File: src/rtl/uart_rx.sv
// UART receiver: oversampled start/data/stop framing with a valid/ready output register.
// Latency: the word appears one clk after the stop-bit sample tick (2-flop input synchronizer ahead of the FSM).
// Backpressure: the word is held in rx_data until it is accepted; a new good frame arriving while a word is pending is dropped and flagged with overrun_err.
//
// Ports:
//   clk, reset          rising-edge clock, synchronous active-high reset
//   rx_tick             oversample enable, one pulse per 1/OVERSAMPLE_RATE bit period
//   rx_serial           asynchronous serial line, idles high
//   rx_ready            consumer accepts rx_data when high together with rx_valid
//   rx_data/rx_valid    received word (LSB = first bit on the line) and its pending flag
//   rx_busy             FSM not in IDLE
//   frame_err           one-cycle pulse: stop bit sampled low
//   overrun_err         one-cycle pulse: good frame dropped because rx_valid was pending
module uart_rx #(
    parameter int DATA_BITS       = 8,
    parameter int OVERSAMPLE_RATE = 8
) (
    input  logic                 clk,
    input  logic                 reset,
    input  logic                 rx_tick,
    input  logic                 rx_serial,
    input  logic                 rx_ready,
    output logic [DATA_BITS-1:0] rx_data,
    output logic                 rx_valid,
    output logic                 rx_busy,
    output logic                 frame_err,
    output logic                 overrun_err
);

    localparam int CNT_W = $clog2(OVERSAMPLE_RATE);
    localparam int IDX_W = $clog2(DATA_BITS + 1);

    // Start bit is checked at mid-bit; every later sample is one full bit period on.
    localparam logic [CNT_W-1:0] CNT_HALF = CNT_W'(OVERSAMPLE_RATE / 2 - 1);
    localparam logic [CNT_W-1:0] CNT_FULL = CNT_W'(OVERSAMPLE_RATE - 1);
    localparam logic [IDX_W-1:0] IDX_LAST = IDX_W'(DATA_BITS - 1);

    localparam logic [2:0] S_IDLE      = 3'd0;
    localparam logic [2:0] S_START     = 3'd1;
    localparam logic [2:0] S_DATA      = 3'd2;
    localparam logic [2:0] S_STOP      = 3'd3;
    localparam logic [2:0] S_WAIT_HIGH = 3'd4;

    logic                 sync1_q, sync2_q;
    logic [2:0]           state_q, state_d;
    logic [CNT_W-1:0]     cnt_q, cnt_d;
    logic [IDX_W-1:0]     idx_q, idx_d;
    logic [DATA_BITS-1:0] shift_q, shift_d;
    logic [DATA_BITS-1:0] data_q, data_d;
    logic                 valid_q, valid_d;
    logic                 busy_q;
    logic                 ferr_q, ferr_d;
    logic                 ovr_q, ovr_d;
    logic                 stop_good, stop_bad;
    logic                 line;

    assign line = sync2_q;

    // Framing FSM; only moves on oversample ticks.
    always_comb begin
        state_d   = state_q;
        cnt_d     = cnt_q;
        idx_d     = idx_q;
        shift_d   = shift_q;
        stop_good = 1'b0;
        stop_bad  = 1'b0;
        if (rx_tick) begin
            case (state_q)
                S_IDLE: begin
                    if (!line) begin
                        state_d = S_START;
                        cnt_d   = '0;
                    end
                end
                S_START: begin
                    if (cnt_q == CNT_HALF) begin
                        if (line) begin
                            state_d = S_IDLE;       // glitch, not a start bit
                        end else begin
                            state_d = S_DATA;
                            cnt_d   = '0;
                            idx_d   = '0;
                        end
                    end else begin
                        cnt_d = cnt_q + 1'b1;
                    end
                end
                S_DATA: begin
                    if (cnt_q == CNT_FULL) begin
                        cnt_d   = '0;
                        // Shift right so the first bit ends up in the LSB.
                        shift_d = {line, shift_q[DATA_BITS-1:1]};
                        idx_d   = idx_q + 1'b1;
                        if (idx_q == IDX_LAST) begin
                            state_d = S_STOP;
                        end
                    end else begin
                        cnt_d = cnt_q + 1'b1;
                    end
                end
                S_STOP: begin
                    if (cnt_q == CNT_FULL) begin
                        cnt_d = '0;
                        if (line) begin
                            stop_good = 1'b1;
                            state_d   = S_IDLE;
                        end else begin
                            stop_bad  = 1'b1;
                            state_d   = S_WAIT_HIGH;
                        end
                    end else begin
                        cnt_d = cnt_q + 1'b1;
                    end
                end
                S_WAIT_HIGH: begin
                    // A broken frame's low line must not look like a new start bit.
                    if (line) begin
                        state_d = S_IDLE;
                    end
                end
                default: state_d = S_IDLE;
            endcase
        end
    end

    // Output register and handshake; evaluated every clk.
    always_comb begin
        data_d  = data_q;
        valid_d = valid_q;
        ovr_d   = 1'b0;
        ferr_d  = stop_bad;
        if (stop_good && (!valid_q || rx_ready)) begin
            data_d  = shift_q;
            valid_d = 1'b1;
        end else if (stop_good) begin
            ovr_d   = 1'b1;
        end else if (valid_q && rx_ready) begin
            valid_d = 1'b0;
        end
    end

    always_ff @(posedge clk) begin
        if (reset) begin
            sync1_q <= 1'b1;
            sync2_q <= 1'b1;
            state_q <= S_IDLE;
            cnt_q   <= '0;
            idx_q   <= '0;
            shift_q <= '0;
            data_q  <= '0;
            valid_q <= 1'b0;
            busy_q  <= 1'b0;
            ferr_q  <= 1'b0;
            ovr_q   <= 1'b0;
        end else begin
            sync1_q <= rx_serial;
            sync2_q <= sync1_q;
            state_q <= state_d;
            cnt_q   <= cnt_d;
            idx_q   <= idx_d;
            shift_q <= shift_d;
            data_q  <= data_d;
            valid_q <= valid_d;
            busy_q  <= (state_d != S_IDLE);
            ferr_q  <= ferr_d;
            ovr_q   <= ovr_d;
        end
    end

    assign rx_data     = data_q;
    assign rx_valid    = valid_q;
    assign rx_busy     = busy_q;
    assign frame_err   = ferr_q;
    assign overrun_err = ovr_q;

endmodule

File: config.mk
export PLATFORM = asap7
export DESIGN_NAME = uart_rx
export DESIGN_NICKNAME = d
export VERILOG_FILES = /design/src/rtl/uart_rx.sv
export SDC_FILE = /design/constraint.sdc
export NUM_CORES = 1
export LEC_CHECK = 0
export ABC_AREA = 1
export CAP_MARGIN = 20
export CORE_UTILIZATION = 45
export CORNER = TC
export DETAILED_ROUTE_END_ITERATION = 7
export DONT_BUFFER_PORTS = 1
export PLACE_DENSITY = 0.71
export SETUP_SLACK_MARGIN = 10.0
export SYNTH_ARGS = -nofsm -noshare
export SYNTH_HDL_FRONTEND = slang
export SYNTH_SLANG_ARGS = --single-unit
File: constraint.sdc
# times in ps, capacitances in fF
create_clock -name clk -period 270 [get_ports clk]
set_clock_uncertainty 20 [all_clocks]
set_input_delay 40.5 -clock clk [delete_from_list [all_inputs] [get_ports clk]]
set_output_delay 40.5 -clock clk [all_outputs]
set_load 2 [all_outputs]
# == Yosys cells after proc, flatten, opt, wreduce, memory -nomap -nowiden ==
# Index checks and enable logic that the tools add are counted.
# op_classes
n_addsub,2
n_eq_ne,11
n_mux,27
bitwise_logic,3
reduce_logical,16
# ops
operator,n
2-to-1 mux 3 bit,11
case mux 3 bit (5 select lines),1
2-to-1 mux 4 bit,3
== test 3 x 2 -> 1 bit (second input constant),3
2-to-1 mux 1 bit,9
case mux 3 bit (3 select lines),1
case mux 4 bit (2 select lines),1
== test 3 bit (second input constant),2
inequality test 2 bit (second input constant),3
nonzero test 3 bit,2
AND reduction 5 bit,1
adder 4 x 1 -> 4 bit (second input constant),1
== test 4 x 3 -> 1 bit (second input constant),1
AND reduction 2 bit,2
nonzero test 2 bit,2
OR reduction 2 bit,2
OR reduction 4 bit,1
adder 3 x 1 -> 3 bit (second input constant),1
== test 3 x 1 -> 1 bit (second input constant),1
zero test 3 bit,1
inverter 1 bit,3
AND reduction 3 bit,1
logical AND 1 bit,2
2-to-1 mux 2 bit,1
3 further kinds,3
# totals
ff_bits,32
in_bits,5
out_inout_bits,12
elab_cells,70

# == Longest topological paths before layout ==
# Gate-level depths: netlist of run 1.
# logic_depth
word_depth,7
depth_mapped,9
depth_no_buf,8

# == Least setup slack after synthesis of run 1 ==
# Ideal clock, no wire load.
# synth_timing
path_type,reg-to-reg
from,reg cnt_q[0]
to,reg data_q[0] (netlist: rx_data[0])
setup_time_ps,21.5
t_arrival_ps,228.2
required_ps,228.5
path_slack_ps,0.3
path_stages_with_launch,9
path_buffers,0
period_less_slack_ps,269.7
cell_sequence,DFFHQNx1 NOR2x2 NAND2x2 INVx3 NAND3x2 INVx3 NAND2x2 NAND2x1 AOI21x1
# synth_between
elab_chain_len,5
# synth_rtl
element,line_no,rtl
start: declaration,46,"logic [CNT_W-1:0] cnt_q, cnt_d;"
start signal: assignment,159,cnt_q <= cnt_d;
== test 3 bit,102,if (cnt_q == CNT_FULL) begin
2-to-1 mux 1 bit,102,
2-to-1 mux 1 bit,68,case (state_q)
2-to-1 mux 1 bit,67,if (rx_tick) begin
logical AND 1 bit,132,if (stop_good && (!valid_q || rx_ready)) begin
end signal: assignment,162,data_q <= data_d;
end: declaration,49,"logic [DATA_BITS-1:0] data_q, data_d;"
# No other way between the ends.
# A chain may end at the register's enable or synchronous reset.

# == Worst setup path in the final report of run 1 ==
# layout_timing
from,reg state_q[2]
to,reg data_q[6] (netlist: rx_data[6])
# layout_between
elab_chain_len,4
# layout_rtl
element,line_no,rtl
start: declaration,45,"logic [2:0] state_q, state_d;"
start signal: assignment,158,state_q <= state_d;
== test 3 x 2 -> 1 bit,68,
2-to-1 mux 1 bit,68,
2-to-1 mux 1 bit,67,
logical AND 1 bit,132,
# No other way between the ends.

==> impl_results.md, run 1 <==
* Worst-Skew Late Latency at 52 ps
* Starting DRT DRC Count at 32
* Crit-path max FO at 8
* Startpoint types: register
* Detail Route M3 WL at 173 um
* Flops & latches, synth at 32
* Critical path start-end classification: register to register
* Worst Hold Depth at 1
* Portion of the clock cycle consumed by the worst path in the final layout at 93.1%
* Reg-to-reg critical path startpoint: state_q[2]
* Critical path arrival at 271 ps
* Switching share of power at 22.9%
* Total setup violations reported at the end of the flow at 0
* Area growth from synthesis to final layout at 17.2%
* Drt first pass iters at 2
* Max_cap viols at 0
* Initial Util at 46.8%
* Half-perimeter wire length after placement at 279 um
* Most utilized layer in the global route result: M2
* Most used flip-flop cell after synthesis: DFFHQNx1_ASAP7_75t_R
* RSZ-0062 raised after global routing: no
* Routed via count at 1613
* Violations in the final reports: negative hold slack
* Number of nets in the finished design at 232
* Syn_nets at 199
* Post-DR wirelength/cell at 1.37 um
* Global-route usage over all layers at 5.76%
* Global-route wire length before repair at 645 um
* Worst min-delay path category: input pin to register
* Seq pwr share at 50.5%
* Maximum level of the CTS H-tree at 2
* Cell family with the largest share of critical-path delay: simple AND/OR/NAND/NOR gates
* Cell Count, Final, Fillers Out at 282
* Worst hold slack across all endpoints at -45.2 ps
* Instance count of the mapped netlist at 194
* Number of cells on the worst reg-to-reg path at 8
* Pin count of the biggest net entering global routing at 26
* List of most frequent post-synthesis cells: 32 x DFFHQNx1_ASAP7_75t_R, 30 x AOI21x1_ASAP7_75t_R, 26 x INVx1_ASAP7_75t_R, 26 x NAND2x1_ASAP7_75t_R, 11 x NOR2x1_ASAP7_75t_R
* Cell type with the highest occurrence count on the critical path: INVx3_ASAP7_75t_R
* Yosys cell types at 28
* Number of pins with negative max-slew slack in the final report at 0
* Clock tree from TritonCTS: built
* M4 layer wire length in the routed design at 40 um
* Series of cell instances along the critical path: BUFx6f -> INVx3 -> NOR3x2 -> NAND3x2 -> INVx3 -> NAND2x2 -> NAND2x1 -> AOI21x1
* Number of vias per cell after detailed routing at 5.72
* Placed insts at 252
* Worst ir drop on vdd at 0.00181 V
* Total Wirelength at 387 um
* Part of the total power dissipated in the clock network at 41.2%
* Worst Path Buf+Inv at 3
* Slowest library cell on the worst path: DFFHQNx1_ASAP7_75t_R
* Worst slew slack as a fraction of its limit at 84.6%
* Post-cts sizing count at 0
* Overall die width at 9.52 um
* Sink count of the clock tree at 32
* Internal at 218 uW
* Number of rows in the core area at 27
* M3 Resource Use GR at 10.4%
* Least-Margin Pin Slew at 49.3 ps
* RD Place Congestion at 0.506
* Most frequent cell after synthesis: DFFHQNx1_ASAP7_75t_R
* Total clock buffers created by CTS at 5
* Capture endpoint of the worst hold path: rx_data[3]
* Die span in y at 9.52 um
* Cell leakage power at 0.0280 uW
* Die area at 90.6 um^2
* FFs w/ async S/R, synth at 0%
* Post-placement cell area at 27.1 um^2
* Minimum clock period at 251 ps
* Required time of the critical path at 290 ps
* GRT M4 Usage at 2.53%
* # diodes at 0
* Fraction of the yosys area taken by sequential cells at 36.7%
* Post-Synthesis Mean Instance Area at 0.131 um^2
* Cell at the root of the clock tree: BUFx2_ASAP7_75t_R
* Global route total overflow at 0
* Kind of end point of the critical path: register
* Logic gate share of total power at 8.3%
* Antenna-violating nets left at 0
* Cell Area, Synth at 25.4 um^2
* Proportion of layout cells with a drive suffix above 1 at 29.8%
* Number of buffers inserted by port buffering at 0
* M2 Use GR at 12.9%
* Launch instance of the worst min-delay path: reset
* Run status: finished, violations left
* DRT M2 WL at 154 um
* Reg clk slew, reported paths at 33 ps
* Clk buf depth at 2
* Setup Total Neg Slack at 0 ps
* Final hold viol count at 22
* Number of global-route vias before repair at 1443
* Setup slack, reg-to-reg at 19 ps
* Power spent charging and discharging nets at 64.6 uW
* Non-Filler Cell Area, Final at 29.8 um^2
* Synth warn at 1
* Maximum clock rate at 3.98 GHz
* Area share of the largest cell type after synthesis at 36.7%
* Std-Cell Core Area at 54.3 um^2
* DRC Markers at 0
* Maximum cell stage delay along the critical path at 57 ps
* Cell type with the largest total area after synthesis: DFFHQNx1_ASAP7_75t_R
* Hold buffer count at CTS at 17
* Endpoint of the worst register-to-register path: rx_data[6]
* Ratio of total power to cell area at 9470 nW/um^2
* Largest cells by area after synthesis: DFFHQNx1_ASAP7_75t_R 37%, AOI21x1_ASAP7_75t_R 14%, NAND2x1_ASAP7_75t_R 8.9%
* Count of pins on the block boundary at 17
metrics by stage:
| step | util (%) | total power (uW) | setup WS (ps) |
|---|---|---|---|
| 6_report | 54.9 | 282 | 18.6 |
| 3_5_place_dp | 50.0 | 168 | 14.7 |
| 2_1_floorplan | - | 169 | 0.344 |
| 4_1_cts | 54.1 | 283 | 12.5 |
| 3_3_place_gp | 50.0 | 168 | 19.3 |
| 5_1_grt | 54.9 | 288 | 10.9 |
layout by cell type, fill, tap and decap left out, drive strengths merged:
cell	count
DFFHQN	32
NOR3	2
NOR2	14
AO21	10
NAND3	5
OR3	9
AND2	2
AND4	2
AOI21	30
AND3	2
INV	31
OAI21	7
OR2	2
AO221	1
BUF	43
XNOR2	1
NAND2	29
AOI221	1
OA21	5
cells by family after synthesis:
| family | count (synthesis) | synth area share (%) |
|---|---|---|
| simple gates | 67 | 28.1 |
| flops | 32 | 36.7 |
| buf+inv | 40 | 10.8 |
| xor+xnor | 1 | 0.630 |
| compound gates | 54 | 23.8 |
worst max path at each step:
stage                     from  depth (start not counted)         end  slack [ps]
finish              state_q[2]                          8  rx_data[6]          19
global route        state_q[2]                          8  rx_data[3]          11
CTS                   cnt_q[1]                          8  rx_data[7]          12
detailed placement    cnt_q[1]                          8  rx_data[7]          15
global placement    state_q[2]                          8  rx_data[3]          19
floorplan             cnt_q[0]                          8  rx_data[0]         0.3
layer usage:
metal,up-vias,part of all wire [%]
M3,72,45
M2,840,40
M7,-,0
M6,0,0
M1,684,-
M5,0,4.4
M4,17,10
power by group through the flow:
stage                     Combinational (uW)  Clock [uW]  Sequential [uW]
final                                   23.4         116              143
after CTS                               23.1         117              143
after global placement                  19.4           0              149
after floorplan                         19.5           0              149
after detailed placement                19.4           0              149
after global routing                    24.4         121              143
sequential cells by signal, indices dropped and copies added, names as in the netlist:
| signal | flops |
|---|---|
| overrun_err | 1 |
| state_q | 3 |
| idx_q | 4 |
| rx_busy | 1 |
| cnt_q | 3 |
| frame_err | 1 |
| line | 1 |
| sync1_q | 1 |
| rx_valid | 1 |
| rx_data | 8 |
| shift_q | 8 |
worst reg2reg max path, stage by stage (launching register included):
cell                  delay (ps)
DFFHQNx1_ASAP7_75t_R          57
BUFx6f_ASAP7_75t_R            27
INVx3_ASAP7_75t_R             17
NOR3x2_ASAP7_75t_R            24
NAND3x2_ASAP7_75t_R           23
INVx3_ASAP7_75t_R             13
NAND2x2_ASAP7_75t_R           29
NAND2x1_ASAP7_75t_R           18
AOI21x1_ASAP7_75t_R           13
layout make-up:
cell class | count | area, um^2
well taps | 54 | 1.57
inverters | 31 | 1.56
repair buffers | 35 | 2.99
fillers | 275 | 24.5
clock buffers | 8 | 0.991
flip-flops and latches | 32 | 9.33
multi-input cells | 122 | 13.4
repair_timing:
item | in CTS | in global routing
endpoints found under the setup margin | 0 | 9
endpoints found under the hold margin | 31 | 22
setup buffers | 0 | 5
Power figures use the tool's default switching activity.
==> inputs of run 2 (changes only) <==
--- a/config.mk
+++ b/config.mk
@@ -9,6 +9,7 @@
 export CAP_MARGIN = 20
 export CORE_UTILIZATION = 45
 export CORNER = TC
+export CTS_BUF_LIST = BUFx8_ASAP7_75t_R
 export DETAILED_ROUTE_END_ITERATION = 7
 export DONT_BUFFER_PORTS = 1
 export PLACE_DENSITY = 0.71
==> run 2 against run 1 <==
Compared with the run above:
- the flow now finishes without violations
- hold slack improved by 47 ps
- critical path depth unchanged
- global-route usage down 0.19 points
- non-clock buffer count shrank 13
- maximum frequency is 1.3% higher
- largest power group unchanged
- critical path type unchanged
==> impl_results.md, run 2 (synthesized netlist as in run 1, its figures left out) <==
* Run status: finished, final reports clean
* Kind of end point of the critical path: register
* Reg-to-reg critical path startpoint: cnt_q[1]
* Number of pins with negative max-slew slack in the final report at 0 (unchanged)
* Initial Util at 46.8% (unchanged)
* Most frequent cells in the layout: 32 x DFFHQNx1_ASAP7_75t_R, 30 x AOI21x1_ASAP7_75t_R, 27 x INVx1_ASAP7_75t_R
* Cell at the root of the clock tree: BUFx8_ASAP7_75t_R
* Crit-path max FO at 8 (unchanged)
* Detail Route M3 WL at 169 um (-2.3%)
* Pin count of the biggest net entering global routing at 26 (unchanged)
* Critical path arrival at 259 ps (-13 ps)
* Slowest library cell on the worst path: DFFHQNx1_ASAP7_75t_R
* Global route total overflow at 0 (unchanged)
* Number of buffers inserted by port buffering at 0 (unchanged)
* Worst slew slack as a fraction of its limit at 60.3% (-24 points)
* Worst min-delay path category: input pin to register
* Setup Total Neg Slack at 0 ps (unchanged)
* Area growth from synthesis to final layout at 14.2%
* Post-DR wirelength/cell at 1.39 um (+1.3%)
* Required time of the critical path at 281 ps (-9 ps)
* Overall die width at 9.52 um (unchanged)
* Clock tree from TritonCTS: built
* Total setup violations reported at the end of the flow at 0 (unchanged)
* Std-Cell Core Area at 54.3 um^2 (unchanged)
* Drt first pass iters at 4 (+2)
* Launch instance of the worst min-delay path: rx_tick
* Worst ir drop on vdd at 0.00275 V (+52%)
* Maximum cell stage delay along the critical path at 62 ps (+5 ps)
* Maximum level of the CTS H-tree at 2 (unchanged)
* Sink count of the clock tree at 32 (unchanged)
* Non-Filler Cell Area, Final at 29.1 um^2 (-2.5%)
* Minimum clock period at 248 ps (-3.33 ps)
* Die area at 90.6 um^2 (unchanged)
* Cell leakage power at 0.0270 uW (-3.8%)
* DR top layer: M5
* Count of pins on the block boundary at 17 (unchanged)
* Setup slack, reg-to-reg at 22 ps (+3 ps)
* Least-Margin Pin Slew at 127 ps (+77.7 ps)
* Proportion of layout cells with a drive suffix above 1 at 25.1% (-4.7 points)
* Cell family with the largest share of critical-path delay: simple AND/OR/NAND/NOR gates
* DRT M2 WL at 154 um (unchanged)
* Cell Count, Final, Fillers Out at 269 (-4.6%)
* DRC Markers at 0 (unchanged)
* Number of rows in the core area at 27 (unchanged)
* Worst Hold Depth at 3 (+2)
* Routed via count at 1570 (-2.7%)
* Number of vias per cell after detailed routing at 5.84 (+2.0%)
* Clk buf depth at 2 (unchanged)
* # diodes at 0 (unchanged)
* Final hold viol count at 0 (-100%)
* Series of cell instances along the critical path: NOR2x2 -> NAND2x2 -> INVx3 -> NAND3x2 -> INVx3 -> NAND2x2 -> NAND2x1 -> AOI21x1
* Post-placement cell area at 27.1 um^2 (unchanged)
* Total Wirelength at 374 um (-3.4%)
* Global-route wire length before repair at 622 um (-3.6%)
* Placed insts at 252 (unchanged)
* Reg clk slew, reported paths at 14 ps (-18 ps)
* Worst-Skew Late Latency at 47 ps (-5 ps)
* Worst Path Buf+Inv at 2 (-1)
* M4 layer wire length in the routed design at 32 um (-20%)
* Critical path start-end classification: register to register
* Antenna-violating nets left at 0 (unchanged)
* RD Place Congestion at 0.506 (unchanged)
* Maximum clock rate at 4.03 GHz (+1.3%)
* Die span in y at 9.52 um (unchanged)
* RSZ-0062 raised after global routing: no
* Number of global-route vias before repair at 1397 (-3.2%)
* Most frequent standard cell in the layout excluding fill and tap cells: DFFHQNx1_ASAP7_75t_R
* Max_cap viols at 0 (unchanged)
* Number of cells on the worst reg-to-reg path at 8 (unchanged)
* Number of nets in the finished design at 219 (-5.6%)
* Starting DRT DRC Count at 18 (-44%)
* Capture endpoint of the worst hold path: cnt_q[0]
* Portion of the clock cycle consumed by the worst path in the final layout at 91.9% (-1.2 points)
* Endpoint of the worst register-to-register path: rx_data[5]
* Total clock buffers created by CTS at 5 (unchanged)
* Global-route usage over all layers at 5.57% (-0.19 points)
* Half-perimeter wire length after placement at 279 um (unchanged)
* Ratio of total power to cell area at 10200 nW/um^2 (+8.2%)
* Startpoint types: register
-- run 2: through the flow --
stage	hold slack [ps]	setup slack [ps]	total power (uW)	utilization (%)
final	1.29	21.9	298	53.5
after global routing	2.70	11.9	304	53.5
after CTS	0.471	14.9	299	52.7
after detailed placement	17.3	14.7	168	50.0
after global placement	17.3	19.3	168	50.0
after floorplan	25.7	0.344	169	-
-- run 2: power by group --
part / switching, uW / total, uW / internal, uW
Clock: 52.3 / 130 / 77.7
Sequential: 1.33 / 145 / 143
Combinational: 14.3 / 23.2 / 8.87
-- run 2: how the worst max path moves through the flow --
stage	startpoint	endpoint	slack, ps	cells after the start
after CTS	cnt_q[1]	rx_data[7]	15	8
final	cnt_q[1]	rx_data[5]	22	8
after floorplan	cnt_q[0]	rx_data[0]	0.3	8
after global routing	cnt_q[1]	rx_data[0]	12	8
after global placement	state_q[2]	rx_data[3]	19	8
after detailed placement	cnt_q[1]	rx_data[7]	15	8
-- run 2: timing repair --
| action | in CTS | in global routing |
|---|---|---|
| hold buffers | 4 | 0 |
| gates resized for setup | 0 | 0 |
| endpoints found under the setup margin | 0 | 8 |
| setup buffers | 0 | 5 |
| endpoints found under the hold margin | 26 | 0 |
-- run 2: final cells by class --
cell class                 instances  area (um^2)
tap                               54         1.57
clock inverter                     2        0.131
inverter                          31         1.56
clock buffer                       6         1.05
timing repair buffer              22         2.04
multi-input combinational        122         13.4
fill                             271         25.3
sequential                        32         9.33
-- run 2: metal layers --
metal | track usage [%] | up-vias
M1 | - | 658
M2 | 12.6 | 827
M3 | 9.90 | 70
M4 | 2.30 | 15
M5 | 2.64 | 0
M6 | 0 | 0
M7 | 0 | -
-- run 2: worst reg2reg max path: cells and delay by family (launching register included) --
kind / cells / stage delay, ps
AND/OR/NAND/NOR: 5 / 108
flip-flops: 1 / 62
buffers and inverters: 2 / 30
AO/OA/AOI/OAI: 1 / 13
==> inputs of run 3 (changes only) <==
--- a/config.mk
+++ b/config.mk
@@ -5,14 +5,14 @@
 export SDC_FILE = /design/constraint.sdc
 export NUM_CORES = 1
 export LEC_CHECK = 0
-export ABC_AREA = 1
 export CAP_MARGIN = 20
 export CORE_UTILIZATION = 45
 export CORNER = TC
 export CTS_BUF_LIST = BUFx8_ASAP7_75t_R
+export CTS_CLUSTER_SIZE = 28
 export DETAILED_ROUTE_END_ITERATION = 7
 export DONT_BUFFER_PORTS = 1
-export PLACE_DENSITY = 0.71
+export PLACE_DENSITY = 0.69
 export SETUP_SLACK_MARGIN = 10.0
 export SYNTH_ARGS = -nofsm -noshare
 export SYNTH_HDL_FRONTEND = slang
==> constraint.sdc (replaced) <==
# times in ps, capacitances in fF
create_clock -name clk -period 280 [get_ports clk]
set_clock_uncertainty 20 [all_clocks]
set_input_delay 42 -clock clk [delete_from_list [all_inputs] [get_ports clk]]
set_output_delay 42 -clock clk [all_outputs]
set_load 2 [all_outputs]
==> run 3 against run 2 <==
Compared with the run above:
- clock power is essentially flat
- final area shrank 13%
- critical path depth shrank 3
- global-route usage grew 0.44 points
- area after synthesis shrank 14%
- count of clock-buffer cells in the layout grew 1
- maximum frequency shrank 7.6%
- first-iteration DRC count grew to 2.6 times the previous value
- via count shrank 3.3%
- sequential cell count is the same
==> impl_results.md, run 3 <==
* Run status: finished, final reports clean
* Most frequent cell after synthesis: DFFHQNx1_ASAP7_75t_R
* Max_cap viols at 0 (unchanged)
* Cell Area, Synth at 22.0 um^2 (-14%)
* Capture endpoint of the worst hold path: rx_valid
* Number of pins with negative max-slew slack in the final report at 0 (unchanged)
* Post-DR wirelength/cell at 1.57 um (+13%)
* Adder-cell area share of the yosys netlist at 0% (unchanged)
* Portion of the clock cycle consumed by the worst path in the final layout at 95.9% (+4.0 points)
* Fraction of the yosys area taken by sequential cells at 42.5% (+5.8 points)
* Critical path arrival at 290 ps (+31 ps)
* Instance count of the mapped netlist at 173 (-11%)
* Detail Route M3 WL at 174 um (+3.0%)
* Global route total overflow at 0 (unchanged)
* Most frequent standard cell in the layout excluding fill and tap cells: INVx1_ASAP7_75t_R
* Core utilization of the finished layout at 54.3% (+0.82 points)
* Pin count of the biggest net entering global routing at 22 (-15%)
* Post-Place Worst Slack at 9.93 ps (-4.80 ps)
* Complex-gate fraction of the synthesized area at 22.7% (-1.1 points)
* Combinational family with the most area after synthesis: simple AND/OR/NAND/NOR gates
* Slowest library cell on the worst path: DFFHQNx2_ASAP7_75t_R
* Crit-path max FO at 7 (-1)
* RSZ-0062 raised after global routing: yes
* Overall die width at 8.99 um (-5.6%)
* Number of nets in the finished design at 191 (-13%)
* Most used flip-flop cell after synthesis: DFFHQNx1_ASAP7_75t_R
* Proportion of layout cells with a drive suffix above 1 at 32.6% (+7.5 points)
* Reg-to-reg critical path startpoint: state_q[1]
* Number of vias per cell after detailed routing at 6.41 (+9.7%)
* Half-perimeter wire length after placement at 265 um (-4.9%)
* Required time of the critical path at 302 ps (+21 ps)
* Yosys cell types at 25 (-11%)
* Clk buf depth at 2 (unchanged)
* Number of buffers inserted by port buffering at 0 (unchanged)
* Number of global-route vias before repair at 1361 (-2.6%)
* DRC Markers at 0 (unchanged)
* Cell type with the largest total area after synthesis: DFFHQNx1_ASAP7_75t_R
* Die span in y at 8.99 um (-5.6%)
* Share of the synthesized netlist area taken by xor and xnor gates at 0% (-0.63 points)
* Least-Margin Pin Slew at 57.8 ps (-69.2 ps)
* Total setup violations reported at the end of the flow at 0 (unchanged)
* List of most frequent post-synthesis cells: 32 x DFFHQNx1_ASAP7_75t_R, 31 x INVx1_ASAP7_75t_R, 23 x NAND2x1_ASAP7_75t_R
* RD Place Congestion at 0.498 (-1.5%)
* Post-route setup slack at 11.6 ps (-10.4 ps)
* Count of pins on the block boundary at 17 (unchanged)
* Cell at the root of the clock tree: BUFx8_ASAP7_75t_R
* M4 layer wire length in the routed design at 34 um (+6.3%)
* Final hold viol count at 0 (unchanged)
* Series of cell instances along the critical path: NAND2x1 -> OR5x1 -> OA31x2 -> AO21x1 -> AO32x1
* Cell family with the largest share of critical-path delay: compound AO/OA/AOI/OAI gates
* Number of cells on the worst reg-to-reg path at 5 (-3)
* Sink count of the clock tree at 32 (unchanged)
* Starting DRT DRC Count at 46 (+28)
* Syn_nets at 178 (-11%)
* Maximum level of the CTS H-tree at 2 (unchanged)
* Placed insts at 223 (-12%)
* Routed via count at 1518 (-3.3%)
* Synth warn at 1 (unchanged)
* Reg clk slew, reported paths at 14 ps (about the same)
* Cell Count, Final, Fillers Out at 237 (-12%)
* Worst Path Buf+Inv at 0 (-2)
* Flops & latches, synth at 32 (unchanged)
* FFs w/ async S/R, synth at 0% (unchanged)
* Number of rows in the core area at 25 (-7.4%)
* Maximum cell stage delay along the critical path at 71 ps (+9 ps)
* Total Wirelength at 372 um (-0.53%)
* Filler cells at 234 (-14%)
* Worst ir drop on vdd at 0.00248 V (-10%)
* Simple-gate share of the synthesized area at 24.4% (-3.8 points)
* Clock tree from TritonCTS: built
* Std-Cell Core Area at 46.7 um^2 (-14%)
* Worst-Skew Late Latency at 46 ps (about the same)
* Largest cells by area after synthesis: DFFHQNx1_ASAP7_75t_R 42%, OA211x2_ASAP7_75t_R 10%, NAND2x1_ASAP7_75t_R 9.2%
* Cell leakage power at 0.0242 uW (-10%)
* Most frequent cells in the layout: 31 x INVx1_ASAP7_75t_R, 30 x DFFHQNx1_ASAP7_75t_R, 23 x NAND2x1_ASAP7_75t_R
* Maximum clock rate at 3.73 GHz (-7.6%)
* Critical path start-end classification: register to register
* Startpoint types: register
* Worst Hold Depth at 3 (unchanged)
* Worst min-delay path category: input pin to register
* # diodes at 0 (unchanged)
* Kind of end point of the critical path: register
* Endpoint of the worst register-to-register path: idx_q[3]
* Setup slack, reg-to-reg at 12 ps (-10 ps)
* Area growth from synthesis to final layout at 15.3%
* Total clock buffers created by CTS at 5 (unchanged)
* Drt first pass iters at 2 (-2)
* Worst slew slack as a fraction of its limit at 81.9% (+22 points)
* Minimum clock period at 268 ps (+20.4 ps)
* Launch instance of the worst min-delay path: rx_ready
* Post-Synthesis Mean Instance Area at 0.127 um^2 (-3.2%)
* Antenna-violating nets left at 0 (unchanged)
* DRT M2 WL at 152 um (-1.3%)
* Ratio of total power to cell area at 11400 nW/um^2 (+11%)
* Global-route wire length before repair at 611 um (-1.8%)
* Initial Util at 47.1% (+0.26 points)
* Die area at 80.8 um^2 (-11%)
* Global-route usage over all layers at 6.01% (+0.44 points)
* Area share of the largest cell type after synthesis at 42.5% (+5.8 points)
-- run 3: cell count changes in the layout (fill, tap and decap cells not counted), sizes merged, moves of 5 or more --
| cell | previous run | this run |
|---|---|---|
| NAND3 | 5 | 0 |
| AOI21 | 30 | 3 |
| NAND2 | 29 | 23 |
| OAI21 | 7 | 0 |
| OA211 | 0 | 19 |
| AO21 | 10 | 5 |
| NOR2 | 14 | 7 |
-- run 3: worst min-delay path: stages --
cell and delay, ps:
BUFx2_ASAP7_75t_R 15, OAI22x1_ASAP7_75t_R 8, AND2x2_ASAP7_75t_R 18
-- run 3: timing repair --
action	in CTS	in global routing
endpoints found under the hold margin	14	0
gates resized for setup	1	1
hold buffers	5	0
endpoints found under the setup margin	1	12
setup buffers	0	1
-- run 3: kinds of logic after synthesis --
kind of cell	after synthesis
compound gates	41
flops	32
simple gates	58
buf+inv	42
-- run 3: through the flow --
step	power, uW	setup TNS, ps	area (um^2)	hold slack (ps)
after detailed placement	158	0	23.6	19.7
after CTS	291	0	25.2	3.30
final	289	0	25.3	4.45
after global routing	295	0	25.3	4.69
after floorplan	157	-293	22.0	25.7
after global placement	157	0	23.6	18.3
-- run 3: routing by layer --
metal / track usage [%] / share of wire [%] / up-vias
M5: 2.20 / 2.7 / 0
M2: 14.2 / 41 / 826
M3: 10.9 / 47 / 68
M7: 0 / 0 / -
M4: 2.10 / 9.1 / 14
M6: 0 / 0 / 0
M1: - / - / 610
-- run 3: worst max-delay path by stage --
stage / end / from / cells after the start / slack [ps]
finish: idx_q[3] / state_q[1] / 5 / 12
global route: idx_q[3] / state_q[2] / 5 / 8
CTS: rx_data[5] / state_q[2] / 6 / 12
detailed placement: idx_q[3] / state_q[1] / 5 / 10
global placement: idx_q[3] / state_q[1] / 5 / 11
floorplan: rx_data[5] / cnt_q[0] / 7 / -36
-- run 3: final cells by class --
cell class	count	area (um^2)	area share, %
multi-input cells	99	10.3	40.8
inverters	31	1.36	5.35
repair buffers	17	1.53	6.04
well taps	50	1.46	5.75
clock inverters	1	0.0729	0.288
flip-flops and latches	32	9.36	36.9
clock buffers	7	1.22	4.83
-- run 3: where the power goes --
part	switching, uW	internal [uW]	total (uW)
clock network	47.5	85.7	133
registers	1.36	138	139
logic	9.55	7.17	16.7
